$ cat src/rtl/mram_host_pkg.sv
// Shared types and widths for the MRAM host request sequencer.
package mram_host_pkg;

    localparam int MRAM_AW    = 17;
    localparam int MRAM_DW    = 32;
    localparam int MRAM_LANES = 4;

    typedef enum logic [2:0] {
        IDLE    = 3'd0,
        STB     = 3'd1,
        RD_WAIT = 3'd2,
        RD_CAP  = 3'd3,
        WR_WAIT = 3'd4
    } state_e;

    // Reads always fetch the whole word; writes honour the host byte enables.
    function automatic logic [MRAM_LANES-1:0] strobe_ben(input logic                  is_write,
                                                         input logic [MRAM_LANES-1:0] req_ben);
        return is_write ? req_ben : {MRAM_LANES{1'b1}};
    endfunction

endpackage

$ cat src/rtl/mram_err_log.sv
// Pair of saturating ECC event counters (corrected, uncorrectable) with a synchronous clear.
module mram_err_log #(
    parameter int CNT_W = 16
) (
    input  logic             clk,
    input  logic             rst_n,
    input  logic             clr,
    input  logic             inc_ce,
    input  logic             inc_ue,
    output logic [CNT_W-1:0] ce_cnt,
    output logic [CNT_W-1:0] ue_cnt
);

    logic [1:0]            inc;
    logic [1:0][CNT_W-1:0] cnt_all;

    assign inc = {inc_ue, inc_ce};

    generate
        for (genvar gi = 0; gi < 2; gi++) begin : g_cnt
            logic [CNT_W-1:0] cnt_q;
            logic [CNT_W-1:0] cnt_d;

            // Clear has priority over an increment landing in the same cycle.
            always_comb begin
                cnt_d = cnt_q;
                if (clr) begin
                    cnt_d = '0;
                end else if (inc[gi] && (cnt_q != {CNT_W{1'b1}})) begin
                    cnt_d = cnt_q + {{(CNT_W-1){1'b0}}, 1'b1};
                end
            end

            always_ff @(posedge clk or negedge rst_n) begin
                if (!rst_n) begin
                    cnt_q <= '0;
                end else begin
                    cnt_q <= cnt_d;
                end
            end

            assign cnt_all[gi] = cnt_q;
        end
    endgenerate

    assign ce_cnt = cnt_all[0];
    assign ue_cnt = cnt_all[1];

endmodule

$ cat src/rtl/mram_host_seq.sv
// Host request sequencer for the MRAM functional port: one access in flight, one-cycle response.
// Define MRAM_ERR_LOG_EN to add the ECC error counters (ERR_CE_CNT/ERR_UE_CNT/ERR_CLR).
module mram_host_seq
    import mram_host_pkg::*;
#(
    parameter int RD_LAT = 2,
    parameter int WR_TMO = 1023
`ifdef MRAM_ERR_LOG_EN
    ,
    parameter int CNT_W  = 16
`endif
) (
    input  logic                  CLK,
    input  logic                  RSTb,
    input  logic                  REQ_VALID,
    output logic                  REQ_READY,
    input  logic                  REQ_WRITE,
    input  logic [MRAM_AW-1:0]    REQ_ADDR,
    input  logic [1:0]            REQ_NVR,
    input  logic [MRAM_LANES-1:0] REQ_BEN,
    input  logic [MRAM_DW-1:0]    REQ_WDATA,
    input  logic                  ECC_BYP,
    output logic                  RSP_VALID,
    output logic [MRAM_DW-1:0]    RSP_RDATA,
    output logic [MRAM_LANES-1:0] RSP_UE,
    output logic [MRAM_LANES-1:0] RSP_ERRF,
    output logic                  RSP_TMO,
    output logic [MRAM_AW-1:0]    A,
    output logic [1:0]            NVR,
    output logic [MRAM_LANES-1:0] BEN,
    output logic [MRAM_DW-1:0]    DIN,
    output logic                  CEb,
    output logic                  WEb,
    output logic                  ECCBYPS,
    input  logic [MRAM_DW-1:0]    DOUT,
    input  logic [MRAM_LANES-1:0] UE,
    input  logic [MRAM_LANES-1:0] ERRF,
`ifdef MRAM_ERR_LOG_EN
    input  logic                  ERR_CLR,
    output logic [CNT_W-1:0]      ERR_CE_CNT,
    output logic [CNT_W-1:0]      ERR_UE_CNT,
`endif
    input  logic                  WRC
);

    // One counter serves both the read-latency wait and the write timeout.
    localparam int             TMO_W   = $clog2(WR_TMO + 1);
    localparam int             TW      = (TMO_W > 4) ? TMO_W : 4;
    localparam logic [TW-1:0]  RD_LAST = TW'((RD_LAT > 1) ? (RD_LAT - 2) : 0);
    localparam logic [TW-1:0]  WR_LAST = TW'(WR_TMO - 1);

    state_e                state_q,     state_d;
    logic [TW-1:0]         cnt_q,       cnt_d;
    logic                  wr_q,        wr_d;
    logic                  ready_q,     ready_d;
    logic [MRAM_AW-1:0]    a_q,         a_d;
    logic [1:0]            nvr_q,       nvr_d;
    logic [MRAM_LANES-1:0] ben_q,       ben_d;
    logic [MRAM_DW-1:0]    din_q,       din_d;
    logic                  ceb_q,       ceb_d;
    logic                  web_q,       web_d;
    logic                  rsp_valid_q, rsp_valid_d;
    logic [MRAM_DW-1:0]    rsp_rdata_q, rsp_rdata_d;
    logic [MRAM_LANES-1:0] rsp_ue_q,    rsp_ue_d;
    logic [MRAM_LANES-1:0] rsp_errf_q,  rsp_errf_d;
    logic                  rsp_tmo_q,   rsp_tmo_d;
    logic                  accept;

    assign accept = REQ_VALID & ready_q;

    always_comb begin
        state_d     = state_q;
        cnt_d       = cnt_q;
        wr_d        = wr_q;
        a_d         = a_q;
        nvr_d       = nvr_q;
        ben_d       = ben_q;
        din_d       = din_q;
        ceb_d       = 1'b1;
        web_d       = 1'b1;
        rsp_valid_d = 1'b0;
        rsp_rdata_d = rsp_rdata_q;
        rsp_ue_d    = rsp_ue_q;
        rsp_errf_d  = rsp_errf_q;
        rsp_tmo_d   = rsp_tmo_q;

        case (state_q)
            IDLE: begin
                if (accept) begin
                    a_d     = REQ_ADDR;
                    nvr_d   = REQ_NVR;
                    ben_d   = strobe_ben(REQ_WRITE, REQ_BEN);
                    din_d   = REQ_WDATA;
                    wr_d    = REQ_WRITE;
                    ceb_d   = 1'b0;
                    web_d   = ~REQ_WRITE;
                    cnt_d   = '0;
                    state_d = STB;
                end
            end
            STB: begin
                cnt_d = '0;
                if (wr_q) begin
                    state_d = WR_WAIT;
                end else if (RD_LAT == 1) begin
                    state_d = RD_CAP;
                end else begin
                    state_d = RD_WAIT;
                end
            end
            RD_WAIT: begin
                if (cnt_q == RD_LAST) begin
                    state_d = RD_CAP;
                end else begin
                    cnt_d = cnt_q + TW'(1);
                end
            end
            RD_CAP: begin
                rsp_valid_d = 1'b1;
                rsp_rdata_d = DOUT;
                rsp_ue_d    = UE;
                rsp_errf_d  = ERRF;
                rsp_tmo_d   = 1'b0;
                state_d     = IDLE;
            end
            WR_WAIT: begin
                // WRC may not have risen yet in the cycle right after the strobe.
                if ((cnt_q != '0) && !WRC) begin
                    rsp_valid_d = 1'b1;
                    rsp_rdata_d = '0;
                    rsp_ue_d    = '0;
                    rsp_errf_d  = '0;
                    rsp_tmo_d   = 1'b0;
                    state_d     = IDLE;
                end else if (cnt_q == WR_LAST) begin
                    rsp_valid_d = 1'b1;
                    rsp_rdata_d = '0;
                    rsp_ue_d    = '0;
                    rsp_errf_d  = '0;
                    rsp_tmo_d   = 1'b1;
                    state_d     = IDLE;
                end else begin
                    cnt_d = cnt_q + TW'(1);
                end
            end
            default: begin
                state_d = IDLE;
            end
        endcase

        // Ready is withheld during the response cycle and reopens the cycle after.
        ready_d = (state_d == IDLE) && !rsp_valid_d;
    end

    always_ff @(posedge CLK or negedge RSTb) begin
        if (!RSTb) begin
            state_q     <= IDLE;
            cnt_q       <= '0;
            wr_q        <= 1'b0;
            ready_q     <= 1'b1;
            a_q         <= '0;
            nvr_q       <= '0;
            ben_q       <= '0;
            din_q       <= '0;
            ceb_q       <= 1'b1;
            web_q       <= 1'b1;
            rsp_valid_q <= 1'b0;
            rsp_rdata_q <= '0;
            rsp_ue_q    <= '0;
            rsp_errf_q  <= '0;
            rsp_tmo_q   <= 1'b0;
        end else begin
            state_q     <= state_d;
            cnt_q       <= cnt_d;
            wr_q        <= wr_d;
            ready_q     <= ready_d;
            a_q         <= a_d;
            nvr_q       <= nvr_d;
            ben_q       <= ben_d;
            din_q       <= din_d;
            ceb_q       <= ceb_d;
            web_q       <= web_d;
            rsp_valid_q <= rsp_valid_d;
            rsp_rdata_q <= rsp_rdata_d;
            rsp_ue_q    <= rsp_ue_d;
            rsp_errf_q  <= rsp_errf_d;
            rsp_tmo_q   <= rsp_tmo_d;
        end
    end

    assign REQ_READY = ready_q;
    assign RSP_VALID = rsp_valid_q;
    assign RSP_RDATA = rsp_rdata_q;
    assign RSP_UE    = rsp_ue_q;
    assign RSP_ERRF  = rsp_errf_q;
    assign RSP_TMO   = rsp_tmo_q;
    assign A         = a_q;
    assign NVR       = nvr_q;
    assign BEN       = ben_q;
    assign DIN       = din_q;
    assign CEb       = ceb_q;
    assign WEb       = web_q;
    assign ECCBYPS   = ECC_BYP;

`ifdef MRAM_ERR_LOG_EN
    logic cap_ce;
    logic cap_ue;

    // A lane with an uncorrectable error outranks any corrected flag in the same word.
    assign cap_ue = (state_q == RD_CAP) && (|UE);
    assign cap_ce = (state_q == RD_CAP) && (|ERRF) && !(|UE);

    mram_err_log #(
        .CNT_W (CNT_W)
    ) u_err_log (
        .clk    (CLK),
        .rst_n  (RSTb),
        .clr    (ERR_CLR),
        .inc_ce (cap_ce),
        .inc_ue (cap_ue),
        .ce_cnt (ERR_CE_CNT),
        .ue_cnt (ERR_UE_CNT)
    );
`endif

endmodule

$ cat config.mk
export PLATFORM = asap7
export DESIGN_NAME = mram_host_seq
export DESIGN_NICKNAME = d
export VERILOG_FILES = /design/src/rtl/mram_host_pkg.sv /design/src/rtl/mram_err_log.sv /design/src/rtl/mram_host_seq.sv
export SDC_FILE = /design/constraint.sdc
export NUM_CORES = 1
export LEC_CHECK = 0
export ABC_CLOCK_PERIOD_IN_PS = 470
export BUFFER_PORTS_ARGS = -buffer_cell BUFx2_ASAP7_75t_R
export CAP_MARGIN = 20
export CORE_ASPECT_RATIO = 2
export CORE_MARGIN = 1
export CORE_UTILIZATION = 56
export CORNER = BC
export CTS_CLUSTER_DIAMETER = 25
export CTS_CLUSTER_SIZE = 40
export DETAILED_ROUTE_END_ITERATION = 8
export PLACE_DENSITY = 0.95
export SYNTH_ARGS = -nofsm -noshare
export SYNTH_HDL_FRONTEND = slang
export SYNTH_HIERARCHICAL = 1
export SYNTH_MINIMUM_KEEP_SIZE = 0
export SYNTH_SLANG_ARGS = --single-unit
$ cat constraint.sdc
# times in ps, capacitances in fF
create_clock -name CLK -period 470 [get_ports CLK]
set_input_delay 23.5 -clock CLK [delete_from_list [all_inputs] [get_ports CLK]]
set_output_delay 23.5 -clock CLK [all_outputs]
set_load 2 [all_outputs]
==> results of run 1 <==
-- cell usage in the layout, fill, tap and decap left out, drive strengths merged --
cell       count
AOI22          1
OA211          1
AND2           6
TIEHI        114
OA21          54
NAND2          4
NOR2           2
OR4            5
BUF          448
AND3          60
OR2            6
AOI21          2
INV          129
OR3           11
OAI21          5
AO31           1
AO21         105
AND4           4
DFFASRHQN    114
AO32           1
-- final timing paths --
check,start,endpoint,slack (ps),cells past startpoint
setup / recovery,state_q[2],DIN[18],142,6
hold / removal,RSTb,A[14],-6,1
setup reg to reg,state_q[2],DIN[18],142,6
hold reg to reg,wr_q,wr_q,44,1
max in group asynchronous,RSTb,RSP_TMO,349,2
min in group CLK,DOUT[15],RSP_RDATA[15],3,4
-- layout make-up --
class / instances / share of cell area (%)
clock buffer: 22 / 3.83
clock inverter: 9 / 0.666
sequential: 114 / 36.5
multi-input combinational: 268 / 21.0
tie: 114 / 4.21
timing repair buffer: 426 / 26.4
inverter: 120 / 4.44
tap: 120 / 2.96
-- cells by family (layout without fill, tap and decap cells) --
family / count (synthesis) / after routing / synth area share, %
and+or+nand+nor: 98 / 98 / 11.5
DFF: 114 / 114 / 56.9
other: 1 / 114 / 0.0576
AOI/OAI and AO/OA: 170 / 170 / 21.2
buffers and inverters: 155 / 577 / 10.4
-- per-layer routing --
metal / vias to the layer above / routed length, um / share of wire (%)
M2: 4073 / 665 / 23
M5: 0 / 284 / 10
M1: 2664 / - / -
M4: 246 / 376 / 13
M3: 1052 / 1520 / 53
M7: - / 0 / 0
M6: 0 / 0 / 0
-- registers in the layout (all words and copies together), names as in the netlist --
signal     cells
RSP_UE         4
REQ_READY      1
state_q        3
RSP_ERRF       4
WEb            1
RSP_RDATA     32
RSP_VALID      1
CEb            1
cnt_q         10
RSP_TMO        1
DIN           32
BEN            4
wr_q           1
A             17
NVR            2
-- critical path, stage by stage (launching register included) --
cell	delay (ps)
DFFASRHQNx1	62
AND4x1	29
BUFx3	38
AND2x2	40
INVx1	53
BUFx3	53
AO21x1	29
-- power by group through the flow --
stage / Clock [mW] / Sequential, mW / Combinational, mW
5_1_grt: 0.469 / 0.673 / 1.07
3_5_place_dp: 0 / 0.663 / 0.903
2_1_floorplan: 0 / 0.653 / 0.660
6_report: 0.459 / 0.670 / 1.04
3_3_place_gp: 0 / 0.660 / 0.894
4_1_cts: 0.452 / 0.656 / 0.976
==> results.sh, run 1 <==
export IMPL_status="complete, but fails checks"
export IMPL_violations="hold timing"
export IMPL_die_h_um=18.5
export IMPL_cp_end_kind="register"
export IMPL_yosys_most_used_dff="DFFASRHQNx1"
export IMPL_start_util_pct=57.1
export IMPL_async_flop_share_pct=100
export IMPL_coreArea_um2=133
export IMPL_root_buffer="BUFx4"
export IMPL_drv_cap=0
export IMPL_relSlewSlack_pct=25.3
export IMPL_die_w_um=10.2
export IMPL_fp_dieArea_um2=189
export IMPL_finalHoldWorstSlack_ps=-5.97
export IMPL_cp_max_fo=50
export IMPL_grtUsagem3_pct=36.2
export IMPL_cp_arrival_ps=381
export IMPL_tightest_slew_ps=239
export IMPL_gp_congestion=0.576
export IMPL_cts_setup_buffers=0
export IMPL_worstPathRequired_ps=523
export IMPL_synth_top_area_cell="DFFASRHQNx1"
export IMPL_power_mw=2.17
export IMPL_p_sw_mw=0.785
export IMPL_via_per_inst=6.74
export IMPL_p_int_mw=1.39
export IMPL_busiest_layer="M3"
export IMPL_power_frac_seq_pct=30.8
export IMPL_min_path_type="primary input to async pin"
export IMPL_post_place_ws_ps=161
export IMPL_hold_viol=9
export IMPL_dpl_hpwl_mm=1.31
export IMPL_netlist_instances=538
export IMPL_drt_total_wl_mm=2.85
export IMPL_placed_cells=940
export IMPL_comb_power_share_pct=48.0
export IMPL_power_density_nw_per_um2=18400
export IMPL_crit_type="register to register"
export IMPL_leakage_nw=56.1
export IMPL_ioPinCount=202
export IMPL_cts_tree="built"
export IMPL_synth_distinct_cells=22
export IMPL_startpoint_type="register"
export IMPL_use_m2_pct=29.7
export IMPL_postPlaceCellArea_um2=96.8
export IMPL_grt_pass1_vias=7269
export IMPL_numCtsBuffers=17
export IMPL_stdcell_count=1193
export IMPL_fin_nets=1162
export IMPL_rsz0062_at_grt="false"
export IMPL_grt_total_usage_pct=16.4
export IMPL_finalCritPeriodShare_pct=69.8
export IMPL_clockBufferDepth=2
export IMPL_yosysMostFrequentCell="INVx1"
export IMPL_synthTopCellsByCount="INVx1, DFFASRHQNx1, AO21x1"
export IMPL_cts_sinks=114
export IMPL_drt_pass1_iterations=4
export IMPL_regArea_um2=43.2
export IMPL_grt_pass1_wl_mm=3.78
export IMPL_grt_max_degree=65
export IMPL_drt_initial_drc_count=308
export IMPL_post_route_util_pct=89.0
export IMPL_grt_use_m4_pct=4.00
export IMPL_synth_area_um2=76.0
export IMPL_synth_top_area_share_pct=56.9
export IMPL_finalSetupViolCount=0
export IMPL_skew_ps=5.27
export IMPL_multi_input_area_um2=24.8
export IMPL_ys_warn_count=32
export IMPL_clkPwrFrac_pct=21.2
export IMPL_fin_setup_tns_ps=0
export IMPL_clk_latency_ps=62
export IMPL_rows=60
export IMPL_synth_avg_cell_area_um2=0.141
export IMPL_port_buffers=199
export IMPL_setup_ws_ps=142
export IMPL_post_cts_resize_count=0
export IMPL_synth_area_leaders="DFFASRHQNx1, AO21x1, OA21x2, AND3x1, INVx1"
export IMPL_seq_area_frac_synth_pct=56.9
export IMPL_slew_violations=0
export IMPL_h_tree_depth=4
export IMPL_antenna_cells=0
export IMPL_max_freq_mhz=3050
export IMPL_ir_worst_vdd_uv=6350
export IMPL_drc=0
export IMPL_ys_ff_latch=114
export IMPL_fillers=425
export IMPL_vias=8035
export IMPL_postRouteAntennaNets=0
export IMPL_sw_frac_of_total_pct=36.1
export IMPL_syn_to_final_growth_pct=55.7
export IMPL_grt_overflow_total=0
export IMPL_finalCriticalPeriod_ps=328
export IMPL_hold_buffers=196
export IMPL_path_clk_slew_ps=11
export IMPL_drive_gt1_share_pct=49.0
export IMPL_design_area_um2=118
export IMPL_routedWlPerCell_um=2.39
Note: power is estimated with default switching activity, not from simulation.
==> run 2, diff against run 1 <==
Settings changed: ABC_AREA set to 1, ABC_CLOCK_PERIOD_IN_PS 470 to 280, CORE_UTILIZATION 56 to 47, PLACE_DENSITY 0.95 to 0.87.
Clock period 470 ps to 280 ps, I/O delays scaled along.
==> run 2 against run 1 <==
Final cell count rose by 10%. Area after synthesis rose by 5.0%. Final area rose by 9.4%. Utilization fell by 11 points. The flow now finishes without violations. Via count fell by 5.1%. Worst hold slack improved by 7.9 ps.
==> results.sh, run 2 <==
export IMPL_routedWlPerCell_um=1.87
export IMPL_port_buffers=199
export IMPL_drive_gt1_share_pct=48.4
export IMPL_finalCritPeriodShare_pct=84.4
export IMPL_final_common_cell="BUFx2"
export IMPL_clockBufferDepth=2
export IMPL_synth_area_leaders="DFFASRHQNx1, OAI21x1, AO21x1, INVx1, NAND2x1"
export IMPL_path_buf_inv=4
export IMPL_synth_top_area_cell="DFFASRHQNx1"
export IMPL_finalCriticalPeriod_ps=236
export IMPL_vias=7624
export IMPL_dpl_hpwl_mm=1.42
export IMPL_clk_latency_ps=61
export IMPL_worst_r2r_path_depth=10
export IMPL_hold_viol=0
export IMPL_async_flop_share_pct=100
export IMPL_grt_pass1_wl_mm=3.38
export IMPL_min_path_type="primary input to register"
export IMPL_stdcell_count=1315
export IMPL_placed_cells=979
export IMPL_yosys_most_used_dff="DFFASRHQNx1"
export IMPL_drv_cap=0
export IMPL_coreArea_um2=166
export IMPL_crit_chain="INVx4 > NAND2x2 > NOR2x2 > NAND3x2 > INVx2 > OAI21x1 > NAND2x2 > BUFx6f > OAI21x1 > BUFx2"
export IMPL_synth_avg_cell_area_um2=0.144
export IMPL_ys_warn_count=32
export IMPL_cp_arrival_ps=282
export IMPL_wl_m3_mm=1.40
export IMPL_grt_total_usage_pct=11.7
export IMPL_grt_max_degree=53
export IMPL_critPathSlowestCell="DFFASRHQNx1"
export IMPL_via_per_inst=5.80
export IMPL_cp_max_fo=42
export IMPL_die_h_um=20.4
export IMPL_die_w_um=11.2
export IMPL_antenna_cells=0
export IMPL_hp_start="DOUT[9]"
export IMPL_p_int_mw=2.23
export IMPL_power_frac_seq_pct=30.9
export IMPL_clkPwrFrac_pct=23.0
export IMPL_cts_setup_buffers=0
export IMPL_crit_type="register to register"
export IMPL_timing_rr_end="RSP_RDATA[30]"
export IMPL_fp_dieArea_um2=229
export IMPL_power_density_nw_per_um2=27500
export IMPL_max_freq_mhz=4230
export IMPL_drt_total_wl_mm=2.46
export IMPL_gp_congestion=0.560
export IMPL_relSlewSlack_pct=66.2
export IMPL_netlist_instances=552
export IMPL_numCtsBuffers=17
export IMPL_root_buffer="BUFx4"
export IMPL_grt_pass1_vias=7018
export IMPL_post_route_util_pct=77.9
export IMPL_tightest_slew_ps=108
export IMPL_drt_m2_wl_um=648
export IMPL_skew_ps=4.20
export IMPL_final_cell_mix="BUFx2, INVx1, DFFASRHQNx1, TIEHIx1, OAI21x1"
export IMPL_r2r_slack_ps=44
export IMPL_ioPinCount=202
export IMPL_ys_ff_latch=114
export IMPL_post_place_ws_ps=68.0
export IMPL_h_tree_depth=4
export IMPL_reg2reg_from="cnt_q[9]"
export IMPL_ir_worst_vdd_uv=9160
export IMPL_grt_overflow_total=0
export IMPL_status="complete, no violations"
export IMPL_cp_end_kind="register"
export IMPL_path_clk_slew_ps=10
export IMPL_fin_setup_tns_ps=0
export IMPL_slew_violations=0
export IMPL_fin_nets=1271
export IMPL_leakage_nw=65.4
export IMPL_worstPathRequired_ps=326
export IMPL_rows=67
export IMPL_post_cts_resize_count=0
export IMPL_setup_ws_ps=43.8
export IMPL_synth_area_um2=79.7
export IMPL_hold_buffers=205
export IMPL_dr_wl_m4_um=243
export IMPL_synthTopCellsByCount="INVx1, DFFASRHQNx1, OAI21x1"
export IMPL_seq_area_frac_synth_pct=54.2
export IMPL_drt_pass1_iterations=4
export IMPL_cts_tree="built"
export IMPL_sw_frac_of_total_pct=37.4
export IMPL_drc=0
export IMPL_start_util_pct=48.0
export IMPL_hold_path_end="RSP_RDATA[9]"
export IMPL_drt_initial_drc_count=153
export IMPL_p_sw_mw=1.33
export IMPL_yosysMostFrequentCell="INVx1"
export IMPL_synth_top_area_share_pct=54.2
export IMPL_postRouteAntennaNets=0
export IMPL_finalSetupViolCount=0
export IMPL_crit_path_max_incr_delay_ps=60
export IMPL_comb_power_share_pct=46.2
export IMPL_synth_distinct_cells=28
export IMPL_crit_family="flip-flops"
export IMPL_rsz0062_at_grt="false"
export IMPL_min_path_cells=6
export IMPL_startpoint_type="register"
export IMPL_cts_sinks=114
export IMPL_syn_to_final_growth_pct=62.2
run 2: cell count changes after synthesis, moves of 5 or more:
cell,previous run,this run
OAI21x1,5,67
OR3x1,11,1
OA21x2,54,1
OR2x2,6,1
NOR2x1,2,9
BUFx2,34,21
NAND2x1,4,56
NAND2x2,0,5
OR4x1,5,0
AO21x1,104,62
AND3x1,60,54
INVx2,0,6
run 2: worst max path at each step:
stage                  start       endpoint  slack (ps)  depth (start not counted)
CTS                 cnt_q[9]  RSP_RDATA[22]          53                         10
global placement    cnt_q[9]  RSP_RDATA[24]          72                          9
detailed placement  cnt_q[9]  RSP_RDATA[22]          68                          9
floorplan           cnt_q[9]    RSP_ERRF[0]          83                          9
finish              cnt_q[9]  RSP_RDATA[30]          44                         10
global route        cnt_q[4]   RSP_RDATA[4]          39                         10
run 2: worst min-delay path, cell delays in order:
cell	delay (ps)
BUFx2	10
BUFx2	12
BUFx2	12
NAND2x1	7
BUFx2	13
OAI21x1	5
run 2: power groups by stage:
stage	sequential, mW	clock (mW)	combinational (mW)
3_3_place_gp	1.09	0	1.40
3_5_place_dp	1.10	0	1.41
5_1_grt	1.11	0.842	1.71
4_1_cts	1.09	0.819	1.55
6_report	1.10	0.818	1.64
2_1_floorplan	1.08	0	1.04
run 2: routing by layer:
layer  share of wire [%]  global-route usage (%)  vias up
M6                     0                       0        0
M4                   9.9                    3.52      154
M2                    26                    20.7     4014
M3                    57                    27.3      621
M7                     0                       0        -
M5                   6.5                    5.12        0
M1                     -                       -     2835
run 2: per-stage QoR:
| step | total power, mW | hold WS (ps) | cell area [um^2] |
|---|---|---|---|
| after global placement | 2.49 | 23.5 | 101 |
| after floorplan | 2.12 | -11.8 | 84.7 |
| after detailed placement | 2.51 | 23.4 | 101 |
| final | 3.56 | 1.95 | 129 |
| after global routing | 3.66 | 0.794 | 129 |
| after CTS | 3.46 | -28.9 | 122 |
run 2: area by class of cell:
cell class,instances,area [um^2]
clock buffer,30,5.79
fill,663,36.7
inverter,130,5.82
tie,114,4.99
timing repair buffer,514,37.8
sequential,114,43.2
tap,134,3.91
multi-input combinational,279,27.8
run 2: cell families after synthesis:
logic type,Yosys count,share of synthesized area (%)
AOI/OAI and AO/OA,141,18.5
xor gates and xnor gates,1,0.201
adders and majority gates,1,0.165
buffers and inverters,158,10.9
DFF,114,54.2
other,1,0.0549
and+or+nand+nor,136,16.0
==> run 3, diff against run 2 <==
Settings changed: ABC_CLOCK_PERIOD_IN_PS 280 to 240, CORE_UTILIZATION 47 to 52, PLACE_DENSITY 0.87 to 0.91.
Clock period 280 ps to 240 ps, I/O delays scaled along.
==> run 3 against run 2 <==
The run now ends with setup timing unresolved. Worst hold slack better by 0.67 ps. Highest routed layer is now M6. Fmax is 2.7% lower. Routed wire length is 44% higher. Largest cell class unchanged.
==> results.sh, run 3 (synthesis results as in run 2) <==
export IMPL_grt_pass1_vias=7426
export IMPL_port_buffers=199
export IMPL_power_density_nw_per_um2=33600
export IMPL_p_sw_mw=1.79
export IMPL_via_per_inst=6.78
export IMPL_grt_overflow_total=0
export IMPL_cp_end_kind="register"
export IMPL_die_w_um=10.8
export IMPL_drt_pass1_iterations=4
export IMPL_grt_total_usage_pct=16.7
export IMPL_violations="setup timing"
export IMPL_drv_cap=0
export IMPL_p_int_mw=2.61
export IMPL_ir_worst_vdd_uv=11900
export IMPL_regArea_um2=43.2
export IMPL_routedWlPerCell_um=2.63
export IMPL_vias=9079
export IMPL_cts_sinks=114
export IMPL_fillers=408
export IMPL_multi_input_area_um2=27.8
export IMPL_post_place_ws_ps=34.6
export IMPL_final_common_cell="BUFx2"
export IMPL_relSlewSlack_pct=67.3
export IMPL_crit_type="register to register"
export IMPL_startpoint_type="register"
export IMPL_setup_ws_ps=-2.74
export IMPL_grt_pass1_wl_mm=4.22
export IMPL_clk_latency_ps=62
export IMPL_status="complete, but fails checks"
export IMPL_clockBufferDepth=2
export IMPL_h_tree_depth=4
export IMPL_die_h_um=19.5
export IMPL_path_clk_slew_ps=12
export IMPL_tightest_slew_ps=104
export IMPL_comb_power_share_pct=49.0
export IMPL_cp_arrival_ps=290
export IMPL_cp_max_fo=38
export IMPL_finalCritPeriodShare_pct=101
export IMPL_slew_violations=0
export IMPL_antenna_cells=0
export IMPL_ioPinCount=202
export IMPL_grt_max_degree=43
export IMPL_worstPathRequired_ps=287
export IMPL_finalCriticalPeriod_ps=243
export IMPL_drt_total_wl_mm=3.52
export IMPL_hold_viol=0
export IMPL_root_buffer="BUFx4"
export IMPL_final_cell_mix="BUFx2, INVx1, DFFASRHQNx1, TIEHIx1, OAI21x1"
export IMPL_drt_initial_drc_count=279
export IMPL_cts_tree="built"
export IMPL_clkPwrFrac_pct=21.2
export IMPL_fin_nets=1300
export IMPL_syn_to_final_growth_pct=64.5
export IMPL_design_area_um2=131
export IMPL_gp_congestion=0.565
export IMPL_drive_gt1_share_pct=49.8
export IMPL_power_mw=4.40
export IMPL_coreArea_um2=150
export IMPL_start_util_pct=53.1
export IMPL_min_path_type="primary input to register"
export IMPL_postRouteAntennaNets=0
export IMPL_sw_frac_of_total_pct=40.7
export IMPL_post_route_util_pct=87.3
export IMPL_max_freq_mhz=4120
export IMPL_dpl_hpwl_mm=1.48
export IMPL_cts_setup_buffers=0
export IMPL_postPlaceCellArea_um2=102
export IMPL_power_frac_seq_pct=29.8
export IMPL_rows=64
export IMPL_numCtsBuffers=17
export IMPL_fp_dieArea_um2=210
export IMPL_finalSetupViolCount=4
export IMPL_skew_ps=3.84
export IMPL_leakage_nw=66.6
export IMPL_drc=0
## run 3: area by class of cell
class                   instances  area share [%]
flip-flops and latches        114            33.0
clock buffers                  26            3.84
clock inverters                 6           0.345
inverters                     130            4.44
tie cells                     114            3.80
well taps                     128            2.85
repair buffers                543            30.6
multi-input cells             279            21.2
## run 3: repair_timing
action | CTS | global route
setup endpoints to repair | 0 | 0
gates resized for setup | 0 | 0
hold endpoints to repair | 130 | 44
hold buffers | 205 | 125
## run 3: power groups by stage
stage / Sequential, mW / Clock, mW / Combinational (mW)
2_1_floorplan: 1.26 / 0 / 1.22
3_3_place_gp: 1.27 / 0 / 1.65
5_1_grt: 1.31 / 0.947 / 2.20
6_report: 1.31 / 0.934 / 2.16
4_1_cts: 1.27 / 0.900 / 1.91
3_5_place_dp: 1.28 / 0 / 1.67
## run 3: final timing paths
kind | slack, ps | from | depth (start not counted) | endpoint
min in group asynchronous | 7 | RSTb | 5 | NVR[1]
worst min-delay path | 3 | ERRF[1] | 6 | RSP_ERRF[1]
worst max register to register | -3 | state_q[2] | 7 | BEN[0]
worst max-delay path | -3 | state_q[2] | 7 | BEN[0]
worst min register to register | 41 | RSP_RDATA[1] | 1 | RSP_RDATA[1]
max in group asynchronous | 157 | RSTb | 5 | CEb
## run 3: stage by stage
| stage | TNS [ps] | hold WS (ps) | instances |
|---|---|---|---|
| final | -7.69 | 2.61 | 1340 |
| after global routing | -10.1 | 1.21 | 1340 |
| after CTS | 0 | -29.3 | 1215 |
| after detailed placement | 0 | 24.0 | 978 |
| after global placement | 0 | 24.0 | 978 |
| after floorplan | 0 | -13.8 | 665 |
## run 3: routing by layer
layer	share of wire (%)	wire length [um]	vias up	global-route usage (%)
M1	-	-	2896	-
M2	22	771	4469	31.4
M3	51	1790	1427	36.2
M4	17	611	282	4.79
M5	10	351	5	8.87
M6	0.085	3	0	0
M7	0	0	-	0
## run 3: worst max-delay path, cell delays in order (launching register included)
cell	delay, ps
DFFASRHQNx1	56
INVx1	21
NOR2x1	23
BUFx3	36
AND3x1	24
INVx1	17
OA22x2	20
BUFx2	13
